<file path="config.mk">
export PLATFORM = asap7
export DESIGN_NAME = console_key_pulser
export DESIGN_NICKNAME = d
export VERILOG_FILES = /design/src/rtl/console_key_pulser_pkg.sv /design/src/rtl/console_key_pulser_sync2.sv /design/src/rtl/console_key_pulser.sv
export SDC_FILE = /design/constraint.sdc
export NUM_CORES = 1
export LEC_CHECK = 0
export BUFFER_PORTS_ARGS = -buffer_cell BUFx2_ASAP7_75t_R
export CAP_MARGIN = 20
export CORE_MARGIN = 2
export CORE_UTILIZATION = 62
export CORNER = TC
export DETAILED_ROUTE_END_ITERATION = 8
export GPL_ROUTABILITY_DRIVEN = 1
export PLACE_DENSITY = 0.8
export SYNTH_ARGS = -nofsm -noshare
export SYNTH_HDL_FRONTEND = slang
export SYNTH_SLANG_ARGS = --single-unit
</file>
<file path="constraint.sdc">
# times in ps, capacitances in fF
create_clock -name clk -period 530 [get_ports clk]
set_clock_uncertainty 5 [all_clocks]
set_input_delay 106 -clock clk [delete_from_list [all_inputs] [get_ports clk]]
set_output_delay 106 -clock clk [all_outputs]
set_load 1 [all_outputs]
</file>
<file path="src/rtl/console_key_pulser_pkg.sv">
// Shared definitions for the console key pulser: clock tick, time conversion, FSM states.
package console_key_pulser_pkg;

  localparam int unsigned TICK_NS = 20;

  typedef enum logic [1:0] {
    IDLE     = 2'd0,
    HELD     = 2'd1,
    RPT_WAIT = 2'd2,
    RPT_PEND = 2'd3
  } state_t;

  // Rounds up so a requested delay is never shortened.
  function automatic int unsigned ns_to_cyc(input int unsigned ns);
    return (ns + TICK_NS - 1) / TICK_NS;
  endfunction

endpackage

</file>
<file path="src/rtl/console_key_pulser_sync2.sv">
// Two-flop synchronizer for one asynchronous level input.
module console_key_pulser_sync2 (
  input  logic clk,
  input  logic reset_n,
  input  logic d,
  output logic q
);

  logic meta_q;
  logic sync_q;

  always_ff @(posedge clk or negedge reset_n) begin
    if (!reset_n) begin
      meta_q <= 1'b0;
      sync_q <= 1'b0;
    end else begin
      meta_q <= d;
      sync_q <= meta_q;
    end
  end

  assign q = sync_q;

endmodule

</file>
<file path="src/rtl/console_key_pulser.sv">
// Debounces one console key into a clean level plus press/auto-repeat trigger pulses.
// Handshake: key_p is a one-cycle strobe with no back-pressure; inhibit only defers repeats.
module console_key_pulser
  import console_key_pulser_pkg::*;
#(
  parameter int unsigned DEBOUNCE_CYC = ns_to_cyc(5_000_000),
  parameter int          RW           = 26
) (
  input  logic          clk,
  input  logic          reset_n,
  input  logic          key_in,
  input  logic          repeat_en,
  input  logic [RW-1:0] repeat_cyc,
  input  logic          inhibit,
  output logic          key_l,
  output logic          key_p,
  output logic          pending,
  output state_t        dbg_state
);

  localparam int CW = $clog2(DEBOUNCE_CYC + 1);

  logic          key_s;
  logic          rpt_s;
  logic [CW-1:0] cnt_q, cnt_d;
  logic          key_l_q, key_l_d;
  logic          key_p_q, key_p_d;
  logic [RW-1:0] rcnt_q, rcnt_d;
  logic [RW-1:0] rpt_load;
  state_t        state_q, state_d;
  logic          press;
  logic          release_ev;

  console_key_pulser_sync2 u_sync_key (
    .clk     (clk),
    .reset_n (reset_n),
    .d       (key_in),
    .q       (key_s)
  );

  console_key_pulser_sync2 u_sync_rpt (
    .clk     (clk),
    .reset_n (reset_n),
    .d       (repeat_en),
    .q       (rpt_s)
  );

  // A level is accepted after DEBOUNCE_CYC counted mismatches plus the accepting edge.
  always_comb begin
    cnt_d   = '0;
    key_l_d = key_l_q;
    if (key_s != key_l_q) begin
      if (cnt_q == CW'(DEBOUNCE_CYC)) begin
        key_l_d = key_s;
      end else begin
        cnt_d = cnt_q + CW'(1);
      end
    end
  end

  assign press      = key_l_d & ~key_l_q;
  assign release_ev = ~key_l_d & key_l_q;
  // Interval of 0 behaves as 1, so the reload value saturates at zero.
  assign rpt_load   = (repeat_cyc == '0) ? '0 : repeat_cyc - RW'(1);

  always_comb begin
    state_d = state_q;
    rcnt_d  = rcnt_q;
    key_p_d = 1'b0;
    if (release_ev) begin
      state_d = IDLE;
      rcnt_d  = '0;
    end else begin
      case (state_q)
        IDLE: begin
          if (press) begin
            key_p_d = 1'b1;
            state_d = HELD;
          end
        end
        HELD: begin
          if (rpt_s) begin
            rcnt_d  = rpt_load;
            state_d = RPT_WAIT;
          end
        end
        RPT_WAIT: begin
          if (!rpt_s) begin
            state_d = HELD;
            rcnt_d  = '0;
          end else if (rcnt_q == '0) begin
            if (!inhibit) begin
              key_p_d = 1'b1;
              rcnt_d  = rpt_load;
            end else begin
              state_d = RPT_PEND;
            end
          end else begin
            rcnt_d = rcnt_q - RW'(1);
          end
        end
        RPT_PEND: begin
          if (!rpt_s) begin
            state_d = HELD;
            rcnt_d  = '0;
          end else if (!inhibit) begin
            key_p_d = 1'b1;
            rcnt_d  = rpt_load;
            state_d = RPT_WAIT;
          end
        end
        default: begin
          state_d = IDLE;
          rcnt_d  = '0;
        end
      endcase
    end
  end

  always_ff @(posedge clk or negedge reset_n) begin
    if (!reset_n) begin
      cnt_q   <= '0;
      key_l_q <= 1'b0;
      key_p_q <= 1'b0;
      rcnt_q  <= '0;
      state_q <= IDLE;
    end else begin
      cnt_q   <= cnt_d;
      key_l_q <= key_l_d;
      key_p_q <= key_p_d;
      rcnt_q  <= rcnt_d;
      state_q <= state_d;
    end
  end

  assign key_l     = key_l_q;
  assign key_p     = key_p_q;
  assign pending   = (state_q == RPT_PEND);
  assign dbg_state = state_q;

endmodule
</file>
==> out/metrics.cfg, run 1 <==
[grt]
grt_overflow = 0
grt_max_degree = 53
grt.m3_usage_pct = 18.3
use_m2_pct = 21.0
grt_pass1_wl_um = 2520
busiest_layer = M2
grt_usage_pct = 8.87
grt_pass1_vias = 5127
m4_usage_pct = 1.62

[timing]
whs_ps = 32.0
period_needed_ps = 437
max_freq_mhz = 2290
relSlewSlack_pct = 26.5
fin_tns_setup_ps = 0
worstMarginPinSlew_ps = 235
fin_crit_sh_pct = 82.4
hold_viol_final = 0
rsz0062_at_grt = no
setup_violations = 0
maxSlewViolCount = 0

[route]
final_antenna_net_count = 0
via_count = 5675
firstDrtPassIters = 4
drt_iter0_markers = 183
drt_wl_total_um = 1590
via_per_inst = 8.31
wl_per_cell_um = 2.33
drt_drc_violations_left = 0

[synth]
synth_flop_cell = DFFASRHQNx1
yosys_warnings = 1
synth_comb_area_leader = simple AND/OR/NAND/NOR gates
synth_top_cell_area_share_pct = 28.9
ys_seq_area_share_pct = 28.9
synthSimpleGateAreaFrac_pct = 29.0
netlist_instances = 539
async_flop_share_pct = 100
synth_xor_area_share_pct = 10.4
synthDistinctLibCells = 34
syn_area_per_cell_um2 = 0.127
synthAdderAreaFrac_pct = 0
synth_compound_gate_area_share_pct = 25.2
yosys-top-cells-area = DFFASRHQNx1 (29%), XNOR2x2 (8.7%), NAND2x1 (5.5%)
synth_area_leader_cell = DFFASRHQNx1
syn-cell-area_um2 = 68.2
synth_seq_cells = 52

[outcome]
status = completed

[pwr]
leakage_nw = 61.3
intPower_mw = 0.0948
pwr-share-clk_pct = 35.0
pwr-share-comb_pct = 20.6
power_density_nw_per_um2 = 2080
ir_drop_mv = 1.36
share_seq_of_total_power_pct = 44.5
p_sw_share_pct = 38.5
p_total_mw = 0.154
switchingPower_mw = 0.0594

[floorplanning]
die_w_um = 14.5
fp-row-count = 38
initial_utilization_pct = 63.8
dieArea_um2 = 210
ioPinCount = 36
core_area_um2 = 107
die_y_um = 14.5

[layout]
mostFrequentLayoutCells = DFFASRHQNx1 (52), TIEHIx1 (52), INVx1 (46)
area_growth_pct = 8.51
fin_nets = 637
drive_gt1_share_pct = 30.0
n_antenna_cell = 0

[cts]
cts_num_sinks = 52
clk_latency_ps = 62
numCtsBuffers = 5
hold_buffers = 0
cts_tree = built
postCtsResizedCells = 0
clk_pin_slew_worst_paths_ps = 52
cts_root_buf = BUFx2
clockBufferDepth = 2
cts_setup_buffers = 0
htreeDepth = 2

[worst_setup_path]
critPathMaxFanout = 7
crit_type = reg2reg
r2r-start = cnt_q[0]$_DFF_PN0_
rr_endpoint = cnt_q[17]$_DFF_PN0_
critPathArrivalTime_ps = 477
required_ps = 570
setup.worst_path.start_class = register
rrSetupSlack_ps = 93
endpoint_kind = register
reg2reg_depth = 7

[hold_path]
min_to = u_sync_key.meta_q$_DFF_PN0_
hold_start = key_in
hp-class = in2reg
hold_depth = 1

[placement]
io_buffers = 35
place_congestion = 0.590
dp_hpwl_um = 1130

[job]
maxCapViolations = 0

[final cells by class]
cell class              count  area, um2
clock buffers               6      0.437
clock inverters             2      0.190
fillers                   591       32.9
inverters                  46       2.01
multi-input cells         407       44.0
flip-flops and latches     52       19.7
well taps                  76       2.22
tie cells                  52       2.27
repair buffers             42       3.16
[Yosys cell counts (all sizes together), types with 13 or more instances]
cell,number
OR3,31
AND4,18
NAND2,43
AND2,25
XNOR2,38
AO32,14
OR2,13
AO21,40
OA21,20
BUF,33
AND3,40
OA211,25
DFFASRHQN,52
INV,46
[state kept, by name, indices dropped and copies added, names as in the netlist]
name	cells
cnt_q	18
dbg_state	2
key_l	1
key_p	1
rcnt_q	26
u_sync_key.meta_q	1
u_sync_key.q	1
u_sync_rpt.meta_q	1
u_sync_rpt.q	1
[stage by stage]
stage | worst slack [ps] | cells | instance area (um2) | utilization, %
after floorplan | 118 | 590 | 70.5 | -
after global placement | 71.2 | 675 | 73.4 | 68.6
after detailed placement | 64.3 | 675 | 73.4 | 68.6
after CTS | 96.4 | 683 | 74.0 | 69.2
after global routing | 83.8 | 683 | 74.0 | 69.2
final | 93.4 | 683 | 74.0 | 69.2
[power groups by stage]
stage / Sequential [mW] / Clock, mW / Combinational (mW)
final: 0.0686 / 0.0539 / 0.0317
after global routing: 0.0687 / 0.0571 / 0.0334
after CTS: 0.0686 / 0.0542 / 0.0315
after detailed placement: 0.0713 / 0 / 0.0314
after global placement: 0.0713 / 0 / 0.0309
after floorplan: 0.0710 / 0 / 0.0210
[worst max-delay path by stage]
stage                            start                      to  depth (start not counted)
CTS                 cnt_q[0]$_DFF_PN0_     cnt_q[17]$_DFF_PN0_                          7
global route        cnt_q[0]$_DFF_PN0_     cnt_q[17]$_DFF_PN0_                          7
global placement         repeat_cyc[3]  rcnt_q[21]$_DFFE_PN0P_                          9
detailed placement       repeat_cyc[3]  rcnt_q[21]$_DFFE_PN0P_                          9
floorplan                repeat_cyc[4]  rcnt_q[22]$_DFFE_PN0P_                          9
finish              cnt_q[0]$_DFF_PN0_     cnt_q[17]$_DFF_PN0_                          7
[logic make-up (layout without fill, tap and decap cells)]
family	count (synthesis)	after routing
other	1	52
AND/OR/NAND/NOR	212	212
buffers and inverters	79	96
flip-flops	52	52
XOR/XNOR	44	44
AO/OA/AOI/OAI	151	151
[routing by layer]
layer | wire, um | share of wire, %
M2 | 561 | 35
M3 | 792 | 50
M4 | 193 | 12
M5 | 42 | 2.6
M6 | 0 | 0
M7 | 0 | 0
[critical path: stages, from the launching register on]
cell         delay [ps]
DFFASRHQNx1          94
OR5x1                70
OR5x1                69
OR4x1                54
OR3x1                45
OR2x2                32
XOR2x2               33
AND2x2               19
No activity file was read; power rests on OpenSTA's default activity.
==> run 2, diff against run 1 <==
--- a/config.mk
+++ b/config.mk
@@ -8,11 +8,11 @@
 export BUFFER_PORTS_ARGS = -buffer_cell BUFx2_ASAP7_75t_R
 export CAP_MARGIN = 20
 export CORE_MARGIN = 2
-export CORE_UTILIZATION = 62
+export CORE_UTILIZATION = 56
 export CORNER = TC
 export DETAILED_ROUTE_END_ITERATION = 8
 export GPL_ROUTABILITY_DRIVEN = 1
-export PLACE_DENSITY = 0.8
+export PLACE_DENSITY = 0.77
 export SYNTH_ARGS = -nofsm -noshare
 export SYNTH_HDL_FRONTEND = slang
 export SYNTH_SLANG_ARGS = --single-unit
==> constraint.sdc (replaced) <==
# times in ps, capacitances in fF
create_clock -name clk -period 380 [get_ports clk]
set_clock_uncertainty 5 [all_clocks]
set_input_delay 76 -clock clk [delete_from_list [all_inputs] [get_ports clk]]
set_output_delay 76 -clock clk [all_outputs]
set_load 1 [all_outputs]
==> run 2 against run 1 <==
Effect of this change: via count increased by 5.9%; final cell count is 10% higher; clock power grew 71%; power up 55%; register-to-register slack worse by 85 ps; die area increased by 7.7%; first-iteration DRC count increased by 6.0%.
==> out/metrics.cfg, run 2 (synthesis gave the netlist of run 1 again) <==
[outcome]
status = completed

[layout]
area_growth_pct = 17.9
fin_nets = 701
regMostFlops = rcnt_q
mostFrequentLayoutCells = BUFx3 (68), DFFASRHQNx1 (52), TIEHIx1 (52)
finalNonFillerCells = 751
drive_gt1_share_pct = 36.8
nFillCells = 619
largest_reg_flops = 26
mostFrequentLayoutCell = BUFx3
n_antenna_cell = 0

[worst_setup_path]
critPathArrivalTime_ps = 413
crit_chain = OR5x1, OR5x1, OR4x1, OR3x1, OR2x2, XOR2x2, AND2x2
crit_type = reg2reg
critPathMaxFanout = 5
crit_top_cell = OR5x1
endpoint_kind = register
critPathMaxStageDelay_ps = 72
cp_slowest_cell = DFFASRHQNx1
setup.worst_path.start_class = register
required_ps = 422

[timing]
fin_tns_setup_ps = 0
relSlewSlack_pct = 27.2
worstMarginPinSlew_ps = 233
setup_violations = 0
hold_viol_final = 0
maxSlewViolCount = 0
rsz0062_at_grt = no
period_needed_ps = 372
fin_crit_sh_pct = 97.8
fin_ws_ps = 8.18
max_freq_mhz = 2690

[route]
dr_wl_m3_um = 862
wl_per_cell_um = 2.22
via_per_inst = 8.00
firstDrtPassIters = 4
drt_iter0_markers = 194
wl_m2_um = 546
drt_drc_violations_left = 0
wl_m4_um = 213
final_antenna_net_count = 0
drt_wl_total_um = 1670
top_layer_used = M5
via_count = 6011

[placement]
io_buffers = 35
dp_cells = 741
place_congestion = 0.620
place_ws_ps = -9.82
dp_hpwl_um = 1230

[job]
maxCapViolations = 0

[floorplanning]
fp-row-count = 40
die_y_um = 15.0
initial_utilization_pct = 57.6
die_w_um = 15.0
dieArea_um2 = 226
ioPinCount = 36
core_area_um2 = 118

[pwr]
leakage_nw = 73.8
ir_drop_mv = 2.06
power_density_nw_per_um2 = 2970

[grt]
grt_overflow = 0
grt_usage_pct = 8.60
grt_max_degree = 53
grt_pass1_wl_um = 2620
grt_pass1_vias = 5352

[cts]
clockBufferDepth = 2
cts_root_buf = BUFx4
cts_num_sinks = 52
clk_latency_ps = 63
htreeDepth = 2
numCtsBuffers = 5
cts_tree = built
hold_buffers = 0
clk_pin_slew_worst_paths_ps = 33

[hold_path]
hp-class = in2reg

run 2: worst paths after layout:
check,cells after the start,endpoint,slack (ps),from
min reg2reg,1,u_sync_rpt.q$_DFF_PN0_,40,u_sync_rpt.meta_q$_DFF_PN0_
min in group asynchronous,1,cnt_q[3]$_DFF_PN0_,56,reset_n
max in group asynchronous,1,rcnt_q[25]$_DFFE_PN0P_,275,reset_n
max,7,cnt_q[17]$_DFF_PN0_,8,cnt_q[1]$_DFF_PN0_
min,1,u_sync_key.meta_q$_DFF_PN0_,4,key_in
max reg2reg,7,cnt_q[17]$_DFF_PN0_,8,cnt_q[1]$_DFF_PN0_
run 2: area by class of cell:
type | instances | area, um2 | area share, %
Multi-Input combinational cell | 407 | 44.1 | 54.8
Sequential cell | 52 | 19.7 | 24.5
Timing Repair Buffer | 106 | 8.94 | 11.1
Tap cell | 80 | 2.33 | 2.90
Tie cell | 52 | 2.27 | 2.83
Inverter | 46 | 2.03 | 2.52
Clock inverter | 3 | 0.539 | 0.671
Clock buffer | 5 | 0.510 | 0.635
run 2: metal layers:
metal	up-vias	GRT usage (%)
M5	0	1.83
M7	-	0
M2	3219	19.5
M3	559	18.5
M4	47	1.60
M6	0	0
M1	2186	-
run 2: what timing repair did:
item                                    in CTS  in global routing
hold endpoints to repair                     0                  0
endpoints found under the setup margin       1                  5
pin swaps                                    0                  1
resized for setup                            0                  2
setup buffers                                1                  1
run 2: power breakdown:
| group | switching (mW) | leakage (nW) | total [mW] | internal [mW] |
|---|---|---|---|---|
| logic | 0.0273 | 65.1 | 0.0516 | 0.0242 |
| registers | 0.00122 | 7.62 | 0.0950 | 0.0938 |
| clock network | 0.0622 | 1.00 | 0.0919 | 0.0297 |
| total | 0.0907 | 73.8 | 0.238 | 0.148 |
run 2: critical path: cells and delay by family, from the launching register on:
family           cells  cell delay [ps]
XOR/XNOR             1               32
flip-flops           1               72
AND/OR/NAND/NOR      6              246
run 2: stage by stage:
| step | hold WS [ps] | cell area [um2] | total power [mW] | util [%] |
|---|---|---|---|---|
| after global placement | 41.9 | 79.1 | 0.148 | 66.8 |
| after global routing | 1.06 | 80.4 | 0.245 | 67.9 |
| after floorplan | 41.6 | 70.5 | 0.128 | - |
| after CTS | 4.04 | 80.2 | 0.238 | 67.8 |
| after detailed placement | 42.7 | 79.1 | 0.149 | 66.8 |
| final | 4.06 | 80.4 | 0.238 | 67.9 |
==> run 3, diff against run 2 <==
--- a/config.mk
+++ b/config.mk
@@ -8,11 +8,12 @@
 export BUFFER_PORTS_ARGS = -buffer_cell BUFx2_ASAP7_75t_R
 export CAP_MARGIN = 20
 export CORE_MARGIN = 2
-export CORE_UTILIZATION = 56
+export CORE_UTILIZATION = 65
 export CORNER = TC
 export DETAILED_ROUTE_END_ITERATION = 8
 export GPL_ROUTABILITY_DRIVEN = 1
-export PLACE_DENSITY = 0.77
+export HOLD_SLACK_MARGIN = 10.0
+export PLACE_DENSITY = 0.84
 export SYNTH_ARGS = -nofsm -noshare
 export SYNTH_HDL_FRONTEND = slang
 export SYNTH_SLANG_ARGS = --single-unit
==> constraint.sdc (replaced) <==
# times in ps, capacitances in fF
create_clock -name clk -period 475 [get_ports clk]
set_clock_uncertainty 5 [all_clocks]
set_input_delay 95 -clock clk [delete_from_list [all_inputs] [get_ports clk]]
set_output_delay 95 -clock clk [all_outputs]
set_load 1 [all_outputs]
==> run 3 against run 2 <==
Effect of this change: utilization rose by 5.5 points; via count down 4.6%; setup slack improved by 36 ps; critical path type unchanged; largest power group unchanged; highest routed layer unchanged.
==> out/metrics.cfg, run 3 (synthesis gave the netlist of run 1 again) <==
[hold_path]
hold_depth = 1
hp-class = in2reg

[timing]
max_freq_mhz = 2320
fin_tns_setup_ps = 0
setup_violations = 0
fin_crit_sh_pct = 90.7
whs_ps = 18.8
rsz0062_at_grt = no
period_needed_ps = 431
worstMarginPinSlew_ps = 242
hold_viol_final = 0
maxSlewViolCount = 0
relSlewSlack_pct = 24.5

[cts]
clk_latency_ps = 64
cts_num_sinks = 52
hold_buffers = 0
cts_root_buf = BUFx2
postCtsResizedCells = 0
clk_pin_slew_worst_paths_ps = 51
htreeDepth = 2
numCtsBuffers = 5
clockBufferDepth = 2
cts_tree = built
cts_setup_buffers = 0

[pwr]
p_total_mw = 0.173
ir_drop_mv = 1.41
power_density_nw_per_um2 = 2330
share_seq_of_total_power_pct = 43.7
pwr-share-clk_pct = 34.9
switchingPower_mw = 0.0670
leakage_nw = 62.4
pwr-share-comb_pct = 21.4
p_sw_share_pct = 38.6
intPower_mw = 0.106

[route]
wl_per_cell_um = 2.33
drt_iter0_markers = 146
drt_wl_total_um = 1600
via_count = 5737
via_per_inst = 8.36
final_antenna_net_count = 0
firstDrtPassIters = 6
drt_drc_violations_left = 0

[worst_setup_path]
crit_buf_inv = 0
setup.worst_path.start_class = register
crit_chain = OR5x1, OR5x1, OR4x1, OR3x1, OR2x2, XOR2x2, AND2x2
required_ps = 517
critical-path-top-delay-family = simple AND/OR/NAND/NOR gates
cp_slowest_cell = DFFASRHQNx1
critical_path_cell_count = 7
critPathMaxFanout = 5
critPathArrivalTime_ps = 473
endpoint_kind = register
reg2reg_depth = 7
critPathMaxStageDelay_ps = 91
crit_top_cell = OR5x1
crit_type = reg2reg

[floorplanning]
dieArea_um2 = 203
die_w_um = 14.2
core_area_um2 = 101
initial_utilization_pct = 67.3
ioPinCount = 36
fp-row-count = 37
die_y_um = 14.2

[placement]
io_buffers = 35
place_congestion = 0.589
dp_hpwl_um = 1160
placed_area_um2 = 73.8

[layout]
mostFrequentLayoutCells = DFFASRHQNx1 (52), TIEHIx1 (52), INVx1 (46)
final_core_util_pct = 73.4
largest_reg_flops = 26
fin_nets = 642
regMostFlops = rcnt_q
fin_area_um2 = 74.5
n_antenna_cell = 0
drive_gt1_share_pct = 30.6
area_growth_pct = 9.15

[outcome]
status = completed

[grt]
grt_pass1_wl_um = 2520
grt_usage_pct = 9.47
grt_overflow = 0
grt_max_degree = 53
grt_pass1_vias = 5215

[job]
maxCapViolations = 0

run 3: metal layers:
metal  vias to the layer above  routed length (um)  GRT usage (%)
M6                           0                   0              0
M2                        3116                 519           21.1
M3                         493                 830           20.8
M7                           -                   0              0
M5                           0                  50           2.21
M1                        2068                   -              -
M4                          60                 198           1.58
run 3: metrics by stage:
step	std cells	worst slack, ps
after floorplan	590	71.9
after global placement	678	36.5
final	686	44.3
after CTS	686	49.5
after global routing	686	35.0
after detailed placement	678	31.0
run 3: final cells by class:
| class | count | area (um2) |
|---|---|---|
| Tie cell | 52 | 2.27 |
| Inverter | 46 | 2.01 |
| Clock buffer | 6 | 0.437 |
| Multi-Input combinational cell | 407 | 44.0 |
| Clock inverter | 2 | 0.190 |
| Timing Repair Buffer | 47 | 3.66 |
| Tap cell | 74 | 2.16 |
| Fill cell | 549 | 27.0 |
| Sequential cell | 52 | 19.7 |
run 3: worst paths after layout:
check	startpoint	end	slack, ps
max in group asynchronous	reset_n	rcnt_q[10]$_DFFE_PN0P_	347
max	cnt_q[2]$_DFF_PN0_	cnt_q[17]$_DFF_PN0_	44
min reg2reg	u_sync_key.meta_q$_DFF_PN0_	u_sync_key.q$_DFF_PN0_	41
min in group asynchronous	reset_n	cnt_q[3]$_DFF_PN0_	62
max reg2reg	cnt_q[2]$_DFF_PN0_	cnt_q[17]$_DFF_PN0_	44
min	key_in	u_sync_key.meta_q$_DFF_PN0_	19
run 3: power by group through the flow:
stage,sequential (mW),clock [mW],combinational (mW)
after floorplan,0.0792,0,0.0235
after CTS,0.0758,0.0609,0.0366
final,0.0758,0.0605,0.0371
after detailed placement,0.0788,0,0.0366
after global routing,0.0759,0.0642,0.0389
after global placement,0.0788,0,0.0360
